## config.mk

```make
export PLATFORM = ihp-sg13g2
export DESIGN_NAME = data_mem_ctrl
export DESIGN_NICKNAME = d
export VERILOG_FILES = /design/src/rtl/mem_pkg.sv /design/src/rtl/dmem_lane.sv /design/src/rtl/data_mem_ctrl.sv
export SDC_FILE = /design/constraint.sdc
export NUM_CORES = 2
export LEC_CHECK = 0
export BUFFER_PORTS_ARGS = -buffer_cell sg13g2_buf_2
export CORE_AREA = 25 25 669 608
export DETAILED_ROUTE_END_ITERATION = 6
export DIE_AREA = 0 0 694 633
export GPL_TIMING_DRIVEN = 0
export HOLD_SLACK_MARGIN = 0.02
export PLACE_DENSITY = 0.68
export SLEW_MARGIN = 5
export SYNTH_ARGS = -nofsm -noshare
export SYNTH_HDL_FRONTEND = slang
export SYNTH_HIERARCHICAL = 1
export SYNTH_SLANG_ARGS = --single-unit
```

## constraint.sdc

```tcl
create_clock -name clk -period 6.1 [get_ports clk]
set_input_delay 0.61 -clock clk [delete_from_list [all_inputs] [get_ports clk]]
set_output_delay 0.61 -clock clk [all_outputs]
set_load 0.02 [all_outputs]
```

## src/rtl/mem_pkg.sv

```systemverilog
// mem_pkg: shared definitions for the data memory controller.
//   - Access size encodings carried on req_size (byte / half / word / reserved).
//   - Controller FSM state type.
//   - misaligned(): alignment rule for a given size and low address bits.
package mem_pkg;

    localparam logic [1:0] SZ_B    = 2'b00;
    localparam logic [1:0] SZ_H    = 2'b01;
    localparam logic [1:0] SZ_W    = 2'b10;
    localparam logic [1:0] SZ_RSVD = 2'b11;

    typedef enum logic [1:0] {
        S_IDLE = 2'd0,
        S_WAIT = 2'd1,
        S_RESP = 2'd2
    } state_t;

    // Reserved size is reported as misaligned so it folds into the error path.
    function automatic logic misaligned(input logic [1:0] size, input logic [1:0] lo);
        logic bad;
        case (size)
            SZ_B:    bad = 1'b0;
            SZ_H:    bad = lo[0];
            SZ_W:    bad = (lo != 2'b00);
            default: bad = 1'b1;
        endcase
        return bad;
    endfunction

endpackage

```

## src/rtl/dmem_lane.sv

```systemverilog
// dmem_lane: combinational little-endian lane formatting.
//   size, ld_unsigned : access size and load extension mode
//   lane              : addr[1:0] of the access
//   st_data           : right-aligned store data
//   rd_word           : 32-bit word currently held in storage
//   byte_en           : per-byte write enables for the store
//   st_word           : store data replicated onto every candidate lane
//   ld_data           : extracted and extended load result
module dmem_lane
    import mem_pkg::*;
(
    input  logic [1:0]  size,
    input  logic        ld_unsigned,
    input  logic [1:0]  lane,
    input  logic [31:0] st_data,
    input  logic [31:0] rd_word,
    output logic [3:0]  byte_en,
    output logic [31:0] st_word,
    output logic [31:0] ld_data
);

    logic        [7:0]  ld_byte;
    logic        [15:0] ld_half;
    logic signed [31:0] ld_byte_sx;
    logic signed [31:0] ld_half_sx;

    always_comb begin
        ld_byte    = rd_word[{lane, 3'b000} +: 8];
        ld_half    = lane[1] ? rd_word[31:16] : rd_word[15:0];
        ld_byte_sx = {{24{ld_byte[7]}}, ld_byte};
        ld_half_sx = {{16{ld_half[15]}}, ld_half};
    end

    // Store data is replicated across lanes; byte_en alone picks what lands.
    always_comb begin
        byte_en = 4'b0000;
        st_word = '0;
        ld_data = '0;
        case (size)
            SZ_B: begin
                byte_en = 4'b0001 << lane;
                st_word = {4{st_data[7:0]}};
                ld_data = ld_unsigned ? {24'b0, ld_byte} : ld_byte_sx;
            end
            SZ_H: begin
                byte_en = lane[1] ? 4'b1100 : 4'b0011;
                st_word = {2{st_data[15:0]}};
                ld_data = ld_unsigned ? {16'b0, ld_half} : ld_half_sx;
            end
            SZ_W: begin
                byte_en = 4'b1111;
                st_word = st_data;
                ld_data = rd_word;
            end
            default: begin
                byte_en = 4'b0000;
                st_word = '0;
                ld_data = '0;
            end
        endcase
    end

endmodule

```

## src/rtl/data_mem_ctrl.sv

```systemverilog
// data_mem_ctrl: single-outstanding data memory controller with
// configurable access latency and byte/half/word loads and stores.
//   clk, reset (async, active-low)
//   req_valid/req_ready   : request handshake; req_ready high only when idle
//   req_we, req_size, req_unsigned, req_addr, req_wdata : request fields
//   rsp_valid/rsp_ready   : response handshake; response held until taken
//   rsp_rdata, rsp_err    : load result (0 on store/error) and error flag
// Storage is not reset. Stores commit and loads sample storage on the edge
// that enters RESP, so a request abandoned by reset never writes.
module data_mem_ctrl
    import mem_pkg::*;
#(
    parameter int DEPTH_WORDS = 64,
    parameter int WAIT_CYCLES = 1
) (
    input  logic        clk,
    input  logic        reset,
    input  logic        req_valid,
    output logic        req_ready,
    input  logic        req_we,
    input  logic [1:0]  req_size,
    input  logic        req_unsigned,
    input  logic [31:0] req_addr,
    input  logic [31:0] req_wdata,
    output logic        rsp_valid,
    input  logic        rsp_ready,
    output logic [31:0] rsp_rdata,
    output logic        rsp_err
);

    localparam int         AW        = $clog2(DEPTH_WORDS);
    localparam logic [2:0] WAIT_LAST = (WAIT_CYCLES > 0) ? 3'(WAIT_CYCLES - 1) : 3'd0;

    state_t      state, state_nx;
    logic [2:0]  cnt, cnt_nx;
    logic        accept;
    logic        enter_resp;

    logic        we_q;
    logic [1:0]  size_q;
    logic        uns_q;
    logic [31:0] addr_q;
    logic [31:0] wdata_q;

    // Active request: live inputs while idle (needed for the zero-wait path,
    // where the accepting edge is also the RESP-entry edge), latched otherwise.
    logic        a_we;
    logic [1:0]  a_size;
    logic        a_uns;
    logic [31:0] a_addr;
    logic [31:0] a_wdata;
    logic        a_err;
    logic [AW-1:0] idx;

    logic [31:0] mem [DEPTH_WORDS];
    logic [31:0] rd_word;
    logic [3:0]  byte_en;
    logic [31:0] st_word;
    logic [31:0] ld_data;

    assign req_ready = (state == S_IDLE);
    assign accept    = req_valid & req_ready;

    always_comb begin
        if (state == S_IDLE) begin
            a_we    = req_we;
            a_size  = req_size;
            a_uns   = req_unsigned;
            a_addr  = req_addr;
            a_wdata = req_wdata;
        end else begin
            a_we    = we_q;
            a_size  = size_q;
            a_uns   = uns_q;
            a_addr  = addr_q;
            a_wdata = wdata_q;
        end
    end

    // Any address bit above the word index means the word is out of range.
    assign a_err   = misaligned(a_size, a_addr[1:0]) | (a_addr[31:AW+2] != '0);
    assign idx     = a_addr[AW+1:2];
    assign rd_word = mem[idx];

    dmem_lane u_lane (
        .size        (a_size),
        .ld_unsigned (a_uns),
        .lane        (a_addr[1:0]),
        .st_data     (a_wdata),
        .rd_word     (rd_word),
        .byte_en     (byte_en),
        .st_word     (st_word),
        .ld_data     (ld_data)
    );

    always_ff @(posedge clk or negedge reset) begin
        if (!reset) begin
            state <= S_IDLE;
            cnt   <= 3'd0;
        end else begin
            state <= state_nx;
            cnt   <= cnt_nx;
        end
    end

    always_comb begin
        state_nx   = state;
        cnt_nx     = cnt;
        enter_resp = 1'b0;
        case (state)
            S_IDLE: begin
                if (accept) begin
                    if (WAIT_CYCLES == 0) begin
                        state_nx   = S_RESP;
                        enter_resp = 1'b1;
                    end else begin
                        state_nx = S_WAIT;
                        cnt_nx   = 3'd0;
                    end
                end
            end
            S_WAIT: begin
                if (cnt == WAIT_LAST) begin
                    state_nx   = S_RESP;
                    enter_resp = 1'b1;
                    cnt_nx     = 3'd0;
                end else begin
                    cnt_nx = cnt + 3'd1;
                end
            end
            S_RESP: begin
                if (rsp_ready) state_nx = S_IDLE;
            end
            default: state_nx = S_IDLE;
        endcase
    end

    always_ff @(posedge clk or negedge reset) begin
        if (!reset) begin
            rsp_valid <= 1'b0;
            rsp_err   <= 1'b0;
            rsp_rdata <= '0;
        end else if (enter_resp) begin
            rsp_valid <= 1'b1;
            rsp_err   <= a_err;
            rsp_rdata <= (a_err || a_we) ? 32'd0 : ld_data;
        end else if (state == S_RESP && rsp_ready) begin
            rsp_valid <= 1'b0;
            rsp_err   <= 1'b0;
            rsp_rdata <= '0;
        end
    end

    always_ff @(posedge clk) begin
        if (accept) begin
            we_q    <= req_we;
            size_q  <= req_size;
            uns_q   <= req_unsigned;
            addr_q  <= req_addr;
            wdata_q <= req_wdata;
        end
    end

    always_ff @(posedge clk) begin
        if (enter_resp && a_we && !a_err) begin
            for (int b = 0; b < 4; b++) begin
                if (byte_en[b]) mem[idx][8*b +: 8] <= st_word[8*b +: 8];
            end
        end
    end

endmodule

```

## ihp-sg13g2_excerpts/config.mk

```make
# From ihp-sg13g2/config.mk (excerpt)
# A value set with ?= is a default, which the design's own settings replace.
export DONT_USE_CELLS += \
sg13g2_lgcp_1 \
sg13g2_sighold \
sg13g2_slgcp_1 \
sg13g2_dfrbp_2
export CORE_MARGIN ?= 17.5
export PLACE_DENSITY ?= 0.65
export MIN_ROUTING_LAYER    ?= Metal2
export MAX_ROUTING_LAYER    ?= Metal5
```

## ihp-sg13g2_excerpts/tech.lef

```lef
# From ihp-sg13g2/lef/sg13g2_tech.lef (excerpt)
LAYER Metal2
  TYPE ROUTING ;
  DIRECTION VERTICAL ;
  PITCH 0.48 ;
  WIDTH 0.20 ;
END Metal2
LAYER Metal3
  TYPE ROUTING ;
  DIRECTION HORIZONTAL ;
  PITCH 0.42 ;
  WIDTH 0.20 ;
END Metal3
LAYER Metal4
  TYPE ROUTING ;
  DIRECTION VERTICAL ;
  PITCH 0.48 ;
  WIDTH 0.20 ;
END Metal4
LAYER Metal5
  TYPE ROUTING ;
  DIRECTION HORIZONTAL ;
  PITCH 0.42 ;
  WIDTH 0.20 ;
END Metal5
# From ihp-sg13g2/lef/sg13g2_stdcell.lef (excerpt)
SITE CoreSite
  CLASS CORE ;
  SIZE 0.48 BY 3.78 ;
END CoreSite
```

## ihp-sg13g2_excerpts/setRC.tcl

```tcl
# From ihp-sg13g2/setRC.tcl (excerpt)
# Resistance in kohm and capacitance in pF, per um of wire. Final timing uses extracted values instead.
set_layer_rc -layer Metal2 -resistance 2.53519E-03 -capacitance 1.69121E-04
set_layer_rc -layer Metal3 -resistance 1.54329E-03 -capacitance 1.82832E-04
set_layer_rc -layer Metal4 -resistance 6.31424E-04 -capacitance 1.66454E-04
set_layer_rc -layer Metal5 -resistance 6.84051E-04 -capacitance 8.57431E-05
set_wire_rc -signal -resistance 2.07259E-03 -capacitance 1.73072E-04
set_wire_rc -clock -resistance 2.48603E-03 -capacitance 1.44812E-04
```

## ihp-sg13g2_excerpts/cells.lib

```liberty
/* Excerpt of the cell library that the flow read, with its values unchanged. It holds, for a
   selection of cell families, the type with the most instances after synthesis. Some cells of the
   worst setup path after layout are included. Some of that path's arcs have their delay table, in
   full. Further tables are examples, with their first few index points only. Other cells,
   attributes and tables are omitted. */
/* ihp-sg13g2/lib/sg13g2_stdcell_typ_1p20V_25C.lib */
library (sg13g2_stdcell_typ_1p20V_25C) {
  delay_model : table_lookup;
  capacitive_load_unit (1,pf);
  leakage_power_unit : "1pW";
  time_unit : "1ns";
  voltage_unit : "1V";
  nom_temperature : 25;
  nom_voltage : 1.2;
  operating_conditions (sg13g2_stdcell_typ_1p20V_25C) {
    process : 1;
    temperature : 25;
    voltage : 1.2;
  }
  power_lut_template (POWER_7x7ds1) {
    variable_1 : input_transition_time;
    variable_2 : total_output_net_capacitance;
  }
  lu_table_template (TIMING_DELAY_7x7ds1) {
    variable_1 : input_net_transition;
    variable_2 : total_output_net_capacitance;
  }
  power_lut_template (passive_POWER_7x1ds1) {
    variable_1 : input_transition_time;
  }
  cell (sg13g2_a22oi_1) {
    area : 10.8486;
    cell_leakage_power : 138.865;
    pin (Y) {
      direction : "output";
      function : "!((A1*A2)+(B1*B2))";
    }
    pin (A1) {
      direction : "input";
      capacitance : 0.00310361;
    }
    pin (A2) {
      direction : "input";
      capacitance : 0.00309569;
    }
    pin (B1) {
      direction : "input";
      capacitance : 0.00303787;
    }
    pin (B2) {
      direction : "input";
      capacitance : 0.00301539;
    }
  }
  cell (sg13g2_and2_1) {
    area : 9.072;
    pin (X) {
      direction : "output";
      function : "(A*B)";
      timing () {
        related_pin : "B";
        timing_sense : positive_unate;
        timing_type : combinational;
        cell_fall (TIMING_DELAY_7x7ds1) {
          index_1 ("0.0186, 0.0966, 0.174, 0.3294, 0.6408, 1.263, 2.5074");
          index_2 ("0.001, 0.0234, 0.039, 0.0648, 0.108, 0.18, 0.3");
          values ( \
            "0.0614448, 0.117965, 0.153018, 0.210706, 0.306659, 0.466508, 0.732921", \
            "0.0973659, 0.155017, 0.190214, 0.247848, 0.344, 0.503835, 0.770086", \
            "0.120862, 0.179861, 0.215178, 0.272913, 0.36892, 0.528953, 0.795142", \
            "0.154212, 0.216689, 0.252002, 0.309939, 0.406068, 0.566132, 0.832455", \
            "0.199945, 0.269128, 0.304506, 0.362277, 0.458214, 0.618285, 0.88465", \
            "0.256306, 0.336777, 0.373573, 0.431159, 0.526749, 0.68673, 0.952606", \
            "0.325908, 0.424188, 0.463893, 0.524454, 0.62005, 0.77953, 1.04597" \
          );
        }
      }
    }
    pin (A) {
      direction : "input";
      capacitance : 0.00254256;
    }
    pin (B) {
      direction : "input";
      capacitance : 0.00253612;
    }
  }
  cell (sg13g2_buf_8) {
    area : 23.5872;
    cell_leakage_power : 692.69;
    pin (X) {
      direction : "output";
      function : "A";
    }
    pin (A) {
      direction : "input";
      capacitance : 0.00856578;
    }
  }
  cell (sg13g2_dfrbpq_1) {
    area : 48.9888;
    cell_leakage_power : 510.516;
    pin (Q) {
      direction : "output";
      function : "IQ";
      timing () {
        related_pin : "CLK";
        timing_sense : non_unate;
        timing_type : rising_edge;
        cell_fall (TIMING_DELAY_7x7ds1) {
          index_1 ("0.0186, 0.0966, 0.174, 0.3294, 0.6408, 1.263, 2.5074");
          index_2 ("0.001, 0.0234, 0.039, 0.0648, 0.108, 0.18, 0.3");
          values ( \
            "0.154285, 0.209118, 0.243731, 0.300859, 0.396453, 0.555453, 0.820278", \
            "0.191894, 0.246853, 0.281603, 0.338701, 0.434144, 0.593605, 0.857955", \
            "0.217177, 0.272107, 0.306819, 0.363899, 0.459339, 0.618299, 0.883161", \
            "0.253708, 0.308658, 0.343414, 0.400468, 0.495945, 0.654813, 0.919667", \
            "0.304544, 0.359502, 0.394272, 0.451322, 0.546755, 0.705678, 0.97054", \
            "0.373717, 0.428682, 0.463415, 0.520528, 0.615938, 0.774976, 1.03977", \
            "0.460282, 0.51517, 0.549932, 0.607023, 0.702482, 0.861511, 1.12629" \
          );
        }
      }
    }
    pin (CLK) {
      direction : "input";
      capacitance : 0.00276968;
      internal_power () {
        rise_power (passive_POWER_7x1ds1) {
          index_1 ("0.0186, 0.0966");
          values ( \
            "0.0110468, 0.0106605" \
          );
        }
      }
    }
    pin (D) {
      direction : "input";
      capacitance : 0.00141962;
    }
    pin (RESET_B) {
      direction : "input";
      capacitance : 0.00508666;
    }
    ff (IQ,IQN) {
      clear : "RESET_B'";
      clocked_on : "CLK";
      next_state : "D";
    }
  }
  cell (sg13g2_mux2_1) {
    area : 18.144;
    cell_leakage_power : 246.339;
    pin (X) {
      direction : "output";
      function : "(!S*A0)+(S*A1)";
      internal_power () {
        related_pin : "S";
        rise_power (POWER_7x7ds1) {
          index_1 ("0.0186, 0.0966, 0.174");
          index_2 ("0.001, 0.0234, 0.039");
          values ( \
            "0.00907677, 0.00945737, 0.00948487", \
            "0.00898543, 0.00934673, 0.00940513", \
            "0.00895423, 0.00924473, 0.00930633" \
          );
        }
      }
    }
    pin (A0) {
      direction : "input";
      capacitance : 0.00278055;
    }
    pin (A1) {
      direction : "input";
      capacitance : 0.00288461;
    }
    pin (S) {
      direction : "input";
      capacitance : 0.00505031;
    }
  }
  cell (sg13g2_mux4_1) {
    area : 38.1024;
    pin (X) {
      direction : "output";
      function : "(A0*(!S0*!S1))+(A1*(S0*!S1))+(A2*(!S0*S1))+(A3*(S0*S1))";
      timing () {
        related_pin : "A0";
        timing_sense : positive_unate;
        timing_type : combinational;
        cell_fall (TIMING_DELAY_7x7ds1) {
          index_1 ("0.0186, 0.0966, 0.174, 0.3294, 0.6408, 1.263, 2.5074");
          index_2 ("0.001, 0.0234, 0.039, 0.0648, 0.108, 0.18, 0.3");
          values ( \
            "0.160107, 0.239196, 0.27888, 0.338862, 0.435718, 0.595361, 0.860521", \
            "0.191998, 0.271473, 0.310727, 0.371028, 0.467848, 0.627889, 0.89278", \
            "0.216852, 0.296916, 0.336302, 0.396654, 0.493608, 0.653345, 0.920447", \
            "0.257202, 0.339716, 0.37964, 0.440488, 0.537758, 0.697489, 0.962998", \
            "0.316184, 0.404079, 0.445711, 0.507291, 0.604985, 0.765144, 1.03061", \
            "0.394519, 0.49329, 0.537469, 0.601333, 0.699728, 0.859713, 1.12546", \
            "0.494955, 0.611746, 0.660329, 0.728932, 0.831233, 0.99216, 1.25803" \
          );
        }
      }
    }
    pin (A0) {
      direction : "input";
      capacitance : 0.0027824;
    }
    pin (A1) {
      direction : "input";
      capacitance : 0.00275974;
    }
    pin (A2) {
      direction : "input";
      capacitance : 0.00278105;
    }
    pin (A3) {
      direction : "input";
      capacitance : 0.00284281;
    }
    pin (S0) {
      direction : "input";
      capacitance : 0.00824878;
    }
    pin (S1) {
      direction : "input";
      capacitance : 0.00501805;
    }
  }
  cell (sg13g2_nor2_2) {
    area : 10.8864;
    cell_leakage_power : 165.861;
    pin (Y) {
      direction : "output";
      function : "!(A+B)";
    }
    pin (A) {
      direction : "input";
      capacitance : 0.00580332;
    }
    pin (B) {
      direction : "input";
      capacitance : 0.00560432;
    }
  }
}
```

# Word-level counts from Yosys, hierarchy flattened
# Memories as Yosys holds them, arrays and structs flattened.
# Index checks and enable logic that the tools add are counted.
dict set report classes {
  addsub 1
  mul 0
  n_div 0
  magnitude_cmp 0
  n_eq_ne 7
  n_shift 2
  muxes 40
  bitwise_logic 2
  n_reduce_logical 14
}
# cell count
set op_table {}
lappend op_table {{two-way mux 32 bit} 7}
lappend op_table {{one-hot mux 32 bit (3 select lines)} 2}
lappend op_table {{variable part select 32 x 6 -> 8 bit} 1}
lappend op_table {{nonzero test 24 bit} 1}
lappend op_table {{two-way mux 1 bit} 19}
lappend op_table {{two-way mux 16 bit} 1}
lappend op_table {{one-hot mux 4 bit (3 select lines)} 1}
lappend op_table {{two-way mux 2 bit} 4}
lappend op_table {{two-way mux 3 bit} 2}
lappend op_table {{one-hot mux 2 bit (3 select lines)} 1}
lappend op_table {{one-hot mux 3 bit (2 select lines)} 1}
lappend op_table {{nonzero test 2 bit} 3}
lappend op_table {{equality test 2 x 1 -> 1 bit, second input constant} 2}
lappend op_table {{equality test 2 bit, second input constant} 2}
lappend op_table {{logical NOT 2 bit} 2}
lappend op_table {{two-way mux 4 bit} 1}
lappend op_table {{!= test 2 bit, second input constant} 2}
lappend op_table {{<< shifter 1 x 2 -> 4 bit, first input constant} 1}
lappend op_table {{adder 3 x 1 -> 3 bit, second input constant} 1}
lappend op_table {{logical AND 1 bit} 3}
lappend op_table {{logical NOT 3 bit} 1}
lappend op_table {{one-hot mux 1 bit (3 select lines)} 1}
lappend op_table {{AND reduction 3 bit} 1}
lappend op_table {{!= test 2 x 1 -> 1 bit, second input constant} 1}
lappend op_table {{5 further kinds} 5}
dict set report totals {
  ff_bits 107
  latch_bits 0
  mem_bits_rw 2048
  rom_bits 0
  inputBits 72
  out_inout_bits 35
  wordCells 77
  memories 1
}
# memory depth width rd rd_ports_with_merged_regs wr line
set memory_table {}
lappend memory_table {mem 64 32 1 0 1 data_mem_ctrl.sv:55} ;# logic [31:0] mem [DEPTH_WORDS];

# Depth between registers and ports, before layout
dict set report depth {
  word_depth 9
  ltp_mapped 23
  depth_no_buf 14
}

# By module
# Netlist, hierarchy kept.
# mod instances cells_each area_per_inst_um2 seq_area_each_um2
set modules_own_cells {}
lappend modules_own_cells {data_mem_ctrl 1 7466 184074.9 105570.9}
lappend modules_own_cells {dmem_lane 1 185 1860.7 0.0}

# Worst setup path after synthesis
# Ideal clock, no wire load.
dict set report synth_path {
  kind {input to register}
  start {input port req_addr[2]}
  end {register rsp_rdata[23]}
  setup_ps 118
  arrival_time_ps 2567
  required_ps 5982
  setup_slack_ps 3414
  stages 21
  n_path_buf 8
  path_cell_list {buf_4 -> or2_1 -> buf_2 -> nor3_1 -> buf_4 -> or2_1 -> buf_4 -> buf_8 -> buf_4 -> a22oi_1 -> nand4_1 -> a22oi_1 -> nand4_1 -> mux4_1 -> mux2_1 -> and2_1 -> buf_4 -> buf_8 -> a21o_1 -> a22oi_1 -> inv_1}
}
dict set report synth_via {
  elab_chain_len 7
  word_cells_on_any_way 9
  classes_between {shift: 1; mux: 7; memory: 1}
}
# item line
set synth_lines {}
lappend synth_lines {{start, declared} data_mem_ctrl.sv:23} ;# input logic [31:0] req_addr,
lappend synth_lines {{two-way mux 32 bit (*)} data_mem_ctrl.sv:65} ;# if (state == S_IDLE) begin
lappend synth_lines {{memory read (64 x 32 bit) (*)} n/a}
lappend synth_lines {{via rd_word[15]} data_mem_ctrl.sv:56} ;# logic [31:0] rd_word;
lappend synth_lines {{variable part select 32 x 6 -> 8 bit or two-way mux 16 bit (tied branches)} {dmem_lane.sv:28, dmem_lane.sv:29}}
lappend synth_lines {{two-way mux 32 bit, on equally long branches} {dmem_lane.sv:43, dmem_lane.sv:48}}
lappend synth_lines {{one-hot mux 32 bit (3 select lines) (*)} dmem_lane.sv:39} ;# case (size)
lappend synth_lines {{via ld_data[23]} data_mem_ctrl.sv:59} ;# logic [31:0] ld_data;
lappend synth_lines {{two-way mux 32 bit (*)} data_mem_ctrl.sv:146} ;# rsp_rdata <= (a_err || a_we) ? 32'd0 : ld_data;
lappend synth_lines {{two-way mux 32 bit (*)} data_mem_ctrl.sv:143} ;# end else if (enter_resp) begin
lappend synth_lines {{end signal, assigned} data_mem_ctrl.sv:146}
lappend synth_lines {{end, declared} data_mem_ctrl.sv:27} ;# output logic [31:0] rsp_rdata,
# The timed path passes the listed nets; every way through them passes the cells marked *.
# A chain may end at the register's enable or synchronous reset.

# Final worst setup path
dict set report layout_path {
  start {register state[1]}
  end {register rsp_rdata[28]}
}
dict set report layout_via {
  elab_chain_len 8
  word_cells_on_any_way 26
  classes_between {eq/ne: 4; shift: 1; mux: 12; bitwise: 1; reduce/logical: 7; memory: 1}
}
# item line
set layout_lines {}
lappend layout_lines {{start, declared} data_mem_ctrl.sv:34} ;# state_t state, state_nx;
lappend layout_lines {{start signal, assigned} data_mem_ctrl.sv:101} ;# state <= state_nx;
lappend layout_lines {{logical NOT 2 bit} data_mem_ctrl.sv:65}
lappend layout_lines {{two-way mux 32 bit} data_mem_ctrl.sv:65}
lappend layout_lines {{memory read (64 x 32 bit)} n/a}
lappend layout_lines {{via rd_word[7]} data_mem_ctrl.sv:56}
lappend layout_lines {{variable part select 32 x 6 -> 8 bit} dmem_lane.sv:28} ;# ld_byte = rd_word[{lane, 3'b000} +: 8];
lappend layout_lines {{two-way mux 32 bit} dmem_lane.sv:43} ;# ld_data = ld_unsigned ? {24'b0, ld_byte} : ld_byte_sx;
lappend layout_lines {{one-hot mux 32 bit (3 select lines)} dmem_lane.sv:39}
lappend layout_lines {{via ld_data[28]} data_mem_ctrl.sv:59}
lappend layout_lines {{two-way mux 32 bit} data_mem_ctrl.sv:146}
lappend layout_lines {{two-way mux 32 bit} data_mem_ctrl.sv:143}
# The timed path passes the listed nets, and every way through them passes these cells.

# Use of the excerpt's cells after synthesis
# cell count total_area_um2
set synth_cell_usage {}
lappend synth_cell_usage {mux2_1 2379 43164.6}
lappend synth_cell_usage {dfrbpq_1 2155 105570.9}
lappend synth_cell_usage {a22oi_1 974 10566.5}
lappend synth_cell_usage {buf_8 335 7901.7}
lappend synth_cell_usage {nor2_2 259 2819.6}
lappend synth_cell_usage {and2_1 38 344.7}
lappend synth_cell_usage {mux4_1 3 114.3}
lappend synth_cell_usage {{types not in the excerpt (30)} 1508 15453.2}
lappend synth_cell_usage {{all cells} 7651 185935.6}

# Slew, load and delay along the final worst setup path
# Loads are pin plus wire capacitance. Wire resistance can move a delay away from a plain table lookup.
dict set report layout_path_start {
  kind {register to register}
  launch_clk_at_ns 0.4680
}
# cell arc edges input_wire_delay_ns in_slew_ns fanout output_load_pF cell_delay_ns out_arrival_ns
set layout_arcs {}
lappend layout_arcs {dfrbpq_1 {CLK -> Q} {rise -> fall} 0.0000 0.0247 1 0.0179 0.1985 0.6665}
lappend layout_arcs {buf_16 {A -> X} {fall -> fall} 0.0002 0.0627 8 0.0665 0.0949 0.7616}
lappend layout_arcs {or2_2 {B -> X} {fall -> fall} 0.0033 0.0293 1 0.0185 0.1489 0.9138}
lappend layout_arcs {buf_16 {A -> X} {fall -> fall} 0.0002 0.0544 3 0.0459 0.0880 1.0020}
lappend layout_arcs {buf_1 {A -> X} {fall -> fall} 0.0005 0.0253 8 0.0832 0.2418 1.2442}
lappend layout_arcs {inv_8 {A -> Y} {fall -> rise} 0.0024 0.2607 3 0.0289 0.0630 1.3096}
lappend layout_arcs {nor3_1 {B -> Y} {rise -> fall} 0.0000 0.0554 1 0.0060 0.0537 1.3633}
lappend layout_arcs {buf_4 {A -> X} {fall -> fall} 0.0001 0.0687 3 0.0918 0.1453 1.5086}
lappend layout_arcs {buf_1 {A -> X} {fall -> fall} 0.0027 0.0873 8 0.1786 0.4785 1.9898}
lappend layout_arcs {or2_1 {A -> X} {fall -> fall} 0.0012 0.5535 1 0.0092 0.2296 2.2207}
lappend layout_arcs {buf_8 {A -> X} {fall -> fall} 0.0001 0.0558 7 0.0594 0.1009 2.3216}
lappend layout_arcs {buf_8 {A -> X} {fall -> fall} 0.0011 0.0374 3 0.0695 0.0944 2.4171}
lappend layout_arcs {{[... 4 more ...]} n/a n/a n/a n/a n/a n/a n/a n/a}
lappend layout_arcs {nand4_1 {C -> Y} {rise -> fall} 0.0000 0.1814 1 0.0174 0.2642 4.2936}
lappend layout_arcs {nand2_1 {B -> Y} {fall -> rise} 0.0005 0.2277 1 0.0038 0.0866 4.3808}
lappend layout_arcs {nand4_1 {A -> Y} {rise -> fall} 0.0000 0.0649 4 0.1056 0.8925 5.2733}
lappend layout_arcs {mux4_1 {A0 -> X} {fall -> fall} 0.0159 1.1481 2 0.0086 0.4127 5.7019}
lappend layout_arcs {mux2_1 {A0 -> X} {fall -> fall} 0.0001 0.0689 1 0.0045 0.1292 5.8312}
lappend layout_arcs {and2_1 {B -> X} {fall -> fall} 0.0000 0.0398 1 0.0066 0.0853 5.9165}
lappend layout_arcs {buf_4 {A -> X} {fall -> fall} 0.0001 0.0308 7 0.0380 0.0937 6.0102}
lappend layout_arcs {buf_8 {A -> X} {fall -> fall} 0.0004 0.0426 3 0.0114 0.0781 6.0887}
lappend layout_arcs {buf_1 {A -> X} {fall -> fall} 0.0001 0.0207 8 0.0341 0.1322 6.2210}
lappend layout_arcs {a21o_1 {B1 -> X} {fall -> fall} 0.0010 0.1111 1 0.0191 0.1796 6.4015}
lappend layout_arcs {a22oi_1 {B2 -> Y} {fall -> rise} 0.0005 0.0838 1 0.0049 0.0962 6.4982}
lappend layout_arcs {inv_1 {A -> Y} {rise -> fall} 0.0000 0.0828 1 0.0021 0.0397 6.5380}
dict set report layout_path_end {
  arrival_time_ns 6.5380
  required_ns 6.4546
  setup_slack_ns -0.0833
}

==> out/results.ini <==
[run_status]
status = finished, violations left
failed_checks = capacitance limit, fanout limit, setup timing

[pwr]
ir_drop_mv = 6.604
p_total_w = 0.04843
p_per_area_nw_per_um2 = 215.7
leakage_nw = 10970

[placement]
dp.cells = 10420
gp_congestion = 0.6543
io_buffers = 102
hpwl_mm = 586.2

[die]
dieArea_um2 = 439300
core-area_um2 = 372000
die_y_um = 633
io_pins = 107
fp-row-count = 153
n_tap_cell = 0
start_util_pct = 49.99
die_x_um = 694

[cts]
clockBufferDepth = 4
cts_hold_buffers = 0
clockRootBuffer = buf_16
post_cts_resized = 0
htreeDepth = 6
post-cts-setup-buffers = 0
cts_tree = done
clock_latency_ns = 0.48
cts_buffers = 351
clkTransAtPathRegs_ns = 0.02
clock-sinks = 2155

[grt]
antenna_found_initial = 59
grt_max_degree = 17
grt-ovfl-total = 0
grt_pass1_vias = 76070
grt_pass1_wl_mm = 948.6
grt_use_total_pct = 21.46

[synth]
synth_cells = 7651
synth_flop_cell = dfrbpq_1
synth_area_um2 = 186000
synth_cell_types = 37
synthMostInstantiatedCell = mux2_1
synth_top_area_cell = dfrbpq_1
yosys_warnings = 4
synthTopCellsByCount = mux2_1, dfrbpq_1, a22oi_1
synth-seq-cells = 2155
synthTopCellsByArea = dfrbpq_1, mux2_1, a22oi_1
avgSynthCellArea_um2 = 24.31
synth_top_area_share_pct = 56.78
seq_area_frac_synth_pct = 56.78

[timing]
rsz0062_at_grt = no
clock.fmax_ghz = 0.1617
tightest_slew_ns = 1.276
clock_skew_ns = 0.01919
report.final.hold_viol_count = 0
fin_crit_sh_pct = 101.4
setup_ws_ns = -0.08334
period_needed_ns = 6.183
setup_viol = 8
relSlewSlack_pct = 49.10
slew_viol_final = 0
drv_fanout = 18

[setup_path]
cp.arrival_ns = 6.54
r2r-start = state[1]$_DFFE_PN0P_
worstSetupEndpointType = flip-flop
worst-path-max-fanout = 8
required_ns = 6.45
cpMostUsedCell = buf_1
critPathBufInv = 15
critPathKind = reg2reg
cp_top_family = buffers and inverters
ff2ff_path_depth = 27
worstReg2RegEnd = rsp_rdata[28]$_DFFE_PN0P_
start_kind = flip-flop
cp_slowest_cell = nand4_1
crit_path_max_incr_delay_ns = 0.89
r2r_slack_ns = -0.08

[detailed_routing]
dr.first_iter.drc_count = 13900
detail_route.vias_per_cell = 7.782
wirelength_mm = 761.0
dr_wl_metal4_mm = 105.9
dr.pass1.iters = 7
antenna_left = 0
drc_errors = 0
route.layer.metal2.wl_mm = 280.6
routedWlPerCell_um = 69.95
vias = 84660
wl_metal3_mm = 347.4
top_layer = Metal5

[finish]
fillers = 17620
finalNetCount = 10850
stdcell_count = 10880
areaGrowthSynthToFinish_pct = 20.73
drive_gt1_share_pct = 13.34

[hold_path]
whs_path_depth = 2
holdPathEnd = state[1]$_DFFE_PN0P_
worstHoldStart = rsp_ready
min_path_type = in2reg

[run]
cap_viol_max_count = 2

## worst max-delay path by stage
stage | startpoint | to | depth (start not counted)
6_report | state[1]$_DFFE_PN0P_ | rsp_rdata[28]$_DFFE_PN0P_ | 27
3_3_place_gp | req_addr[3] | rsp_rdata[28]$_DFFE_PN0P_ | 20
3_5_place_dp | state[1]$_DFFE_PN0P_ | rsp_rdata[28]$_DFFE_PN0P_ | 27
5_1_grt | state[1]$_DFFE_PN0P_ | rsp_rdata[28]$_DFFE_PN0P_ | 27
2_1_floorplan | req_addr[2] | rsp_rdata[23]$_DFFE_PN0P_ | 21
4_1_cts | state[1]$_DFFE_PN0P_ | rsp_rdata[28]$_DFFE_PN0P_ | 27
## per-stage QoR
| stage | utilization [%] | setup TNS (ns) | hold WS, ns | setup WS [ns] | cell area, um2 |
|---|---|---|---|---|---|
| after floorplan | - | 0 | 0.2725 | 3.414 | 201300 |
| after global placement | 54.37 | 0 | 0.2798 | 1.584 | 202200 |
| after detailed placement | 55.46 | 0 | 0.2870 | 0.2253 | 206300 |
| after CTS | 60.26 | 0 | 0.1264 | 0.1906 | 224200 |
| after global routing | 60.29 | 0 | 0.1100 | 0.04529 | 224300 |
| final | 60.36 | -0.4122 | 0.2939 | -0.08334 | 224500 |
## sequential cells by signal (all words and copies together), names as in the netlist
signal / cells
addr_q: 32
cnt: 3
mem: 2048
rsp_err: 1
rsp_rdata: 32
rsp_valid: 1
size_q: 2
state: 2
uns_q: 1
wdata_q: 32
we_q: 1
## cell usage in the layout, fill, tap and decap left out, types with 217 or more instances in the layout
cell type / synthesis / layout
dfrbpq_1: 2155 / 2155
buf_2: 115 / 217
buf_1: 272 / 828
a22oi_1: 974 / 974
buf_8: 335 / 337
nor2_2: 259 / 259
tiehi: 1 / 2116
mux2_1: 2379 / 2379
nand4_1: 226 / 226
buf_16: 29 / 423
## area by class of cell
| type | instances | area [um2] | share of cell area [%] |
|---|---|---|---|
| tie cells | 2116 | 15360 | 6.840 |
| repair buffers | 660 | 5008 | 2.230 |
| plain buffers | 879 | 14090 | 6.277 |
| multi-input cells | 4538 | 65860 | 29.33 |
| diodes | 59 | 321.1 | 0.1430 |
| clock buffers | 394 | 17870 | 7.960 |
| inverters | 78 | 439.1 | 0.1956 |
| flip-flops and latches | 2155 | 105600 | 47.02 |
## layer usage
layer | global-route usage, % | vias to the layer above
Metal1 | - | 34040
Metal2 | 43.08 | 41010
Metal3 | 36.96 | 8051
Metal4 | 5.155 | 1562
Metal5 | 1.444 | -
## where the power goes
group	switching, W	internal [W]
Combinational	0.0119	0.00276
Clock	0.00477	0.00939
Sequential	0.0000808	0.0195
## logic make-up after synthesis
kind of cell,after synthesis,synth area share [%]
other cells,1,0.003903
compound gates,1191,6.963
flops,2155,56.78
buf+inv,957,7.815
mux,2382,23.28
simple gates,965,5.163
Note: power is estimated with default switching activity, not from simulation.
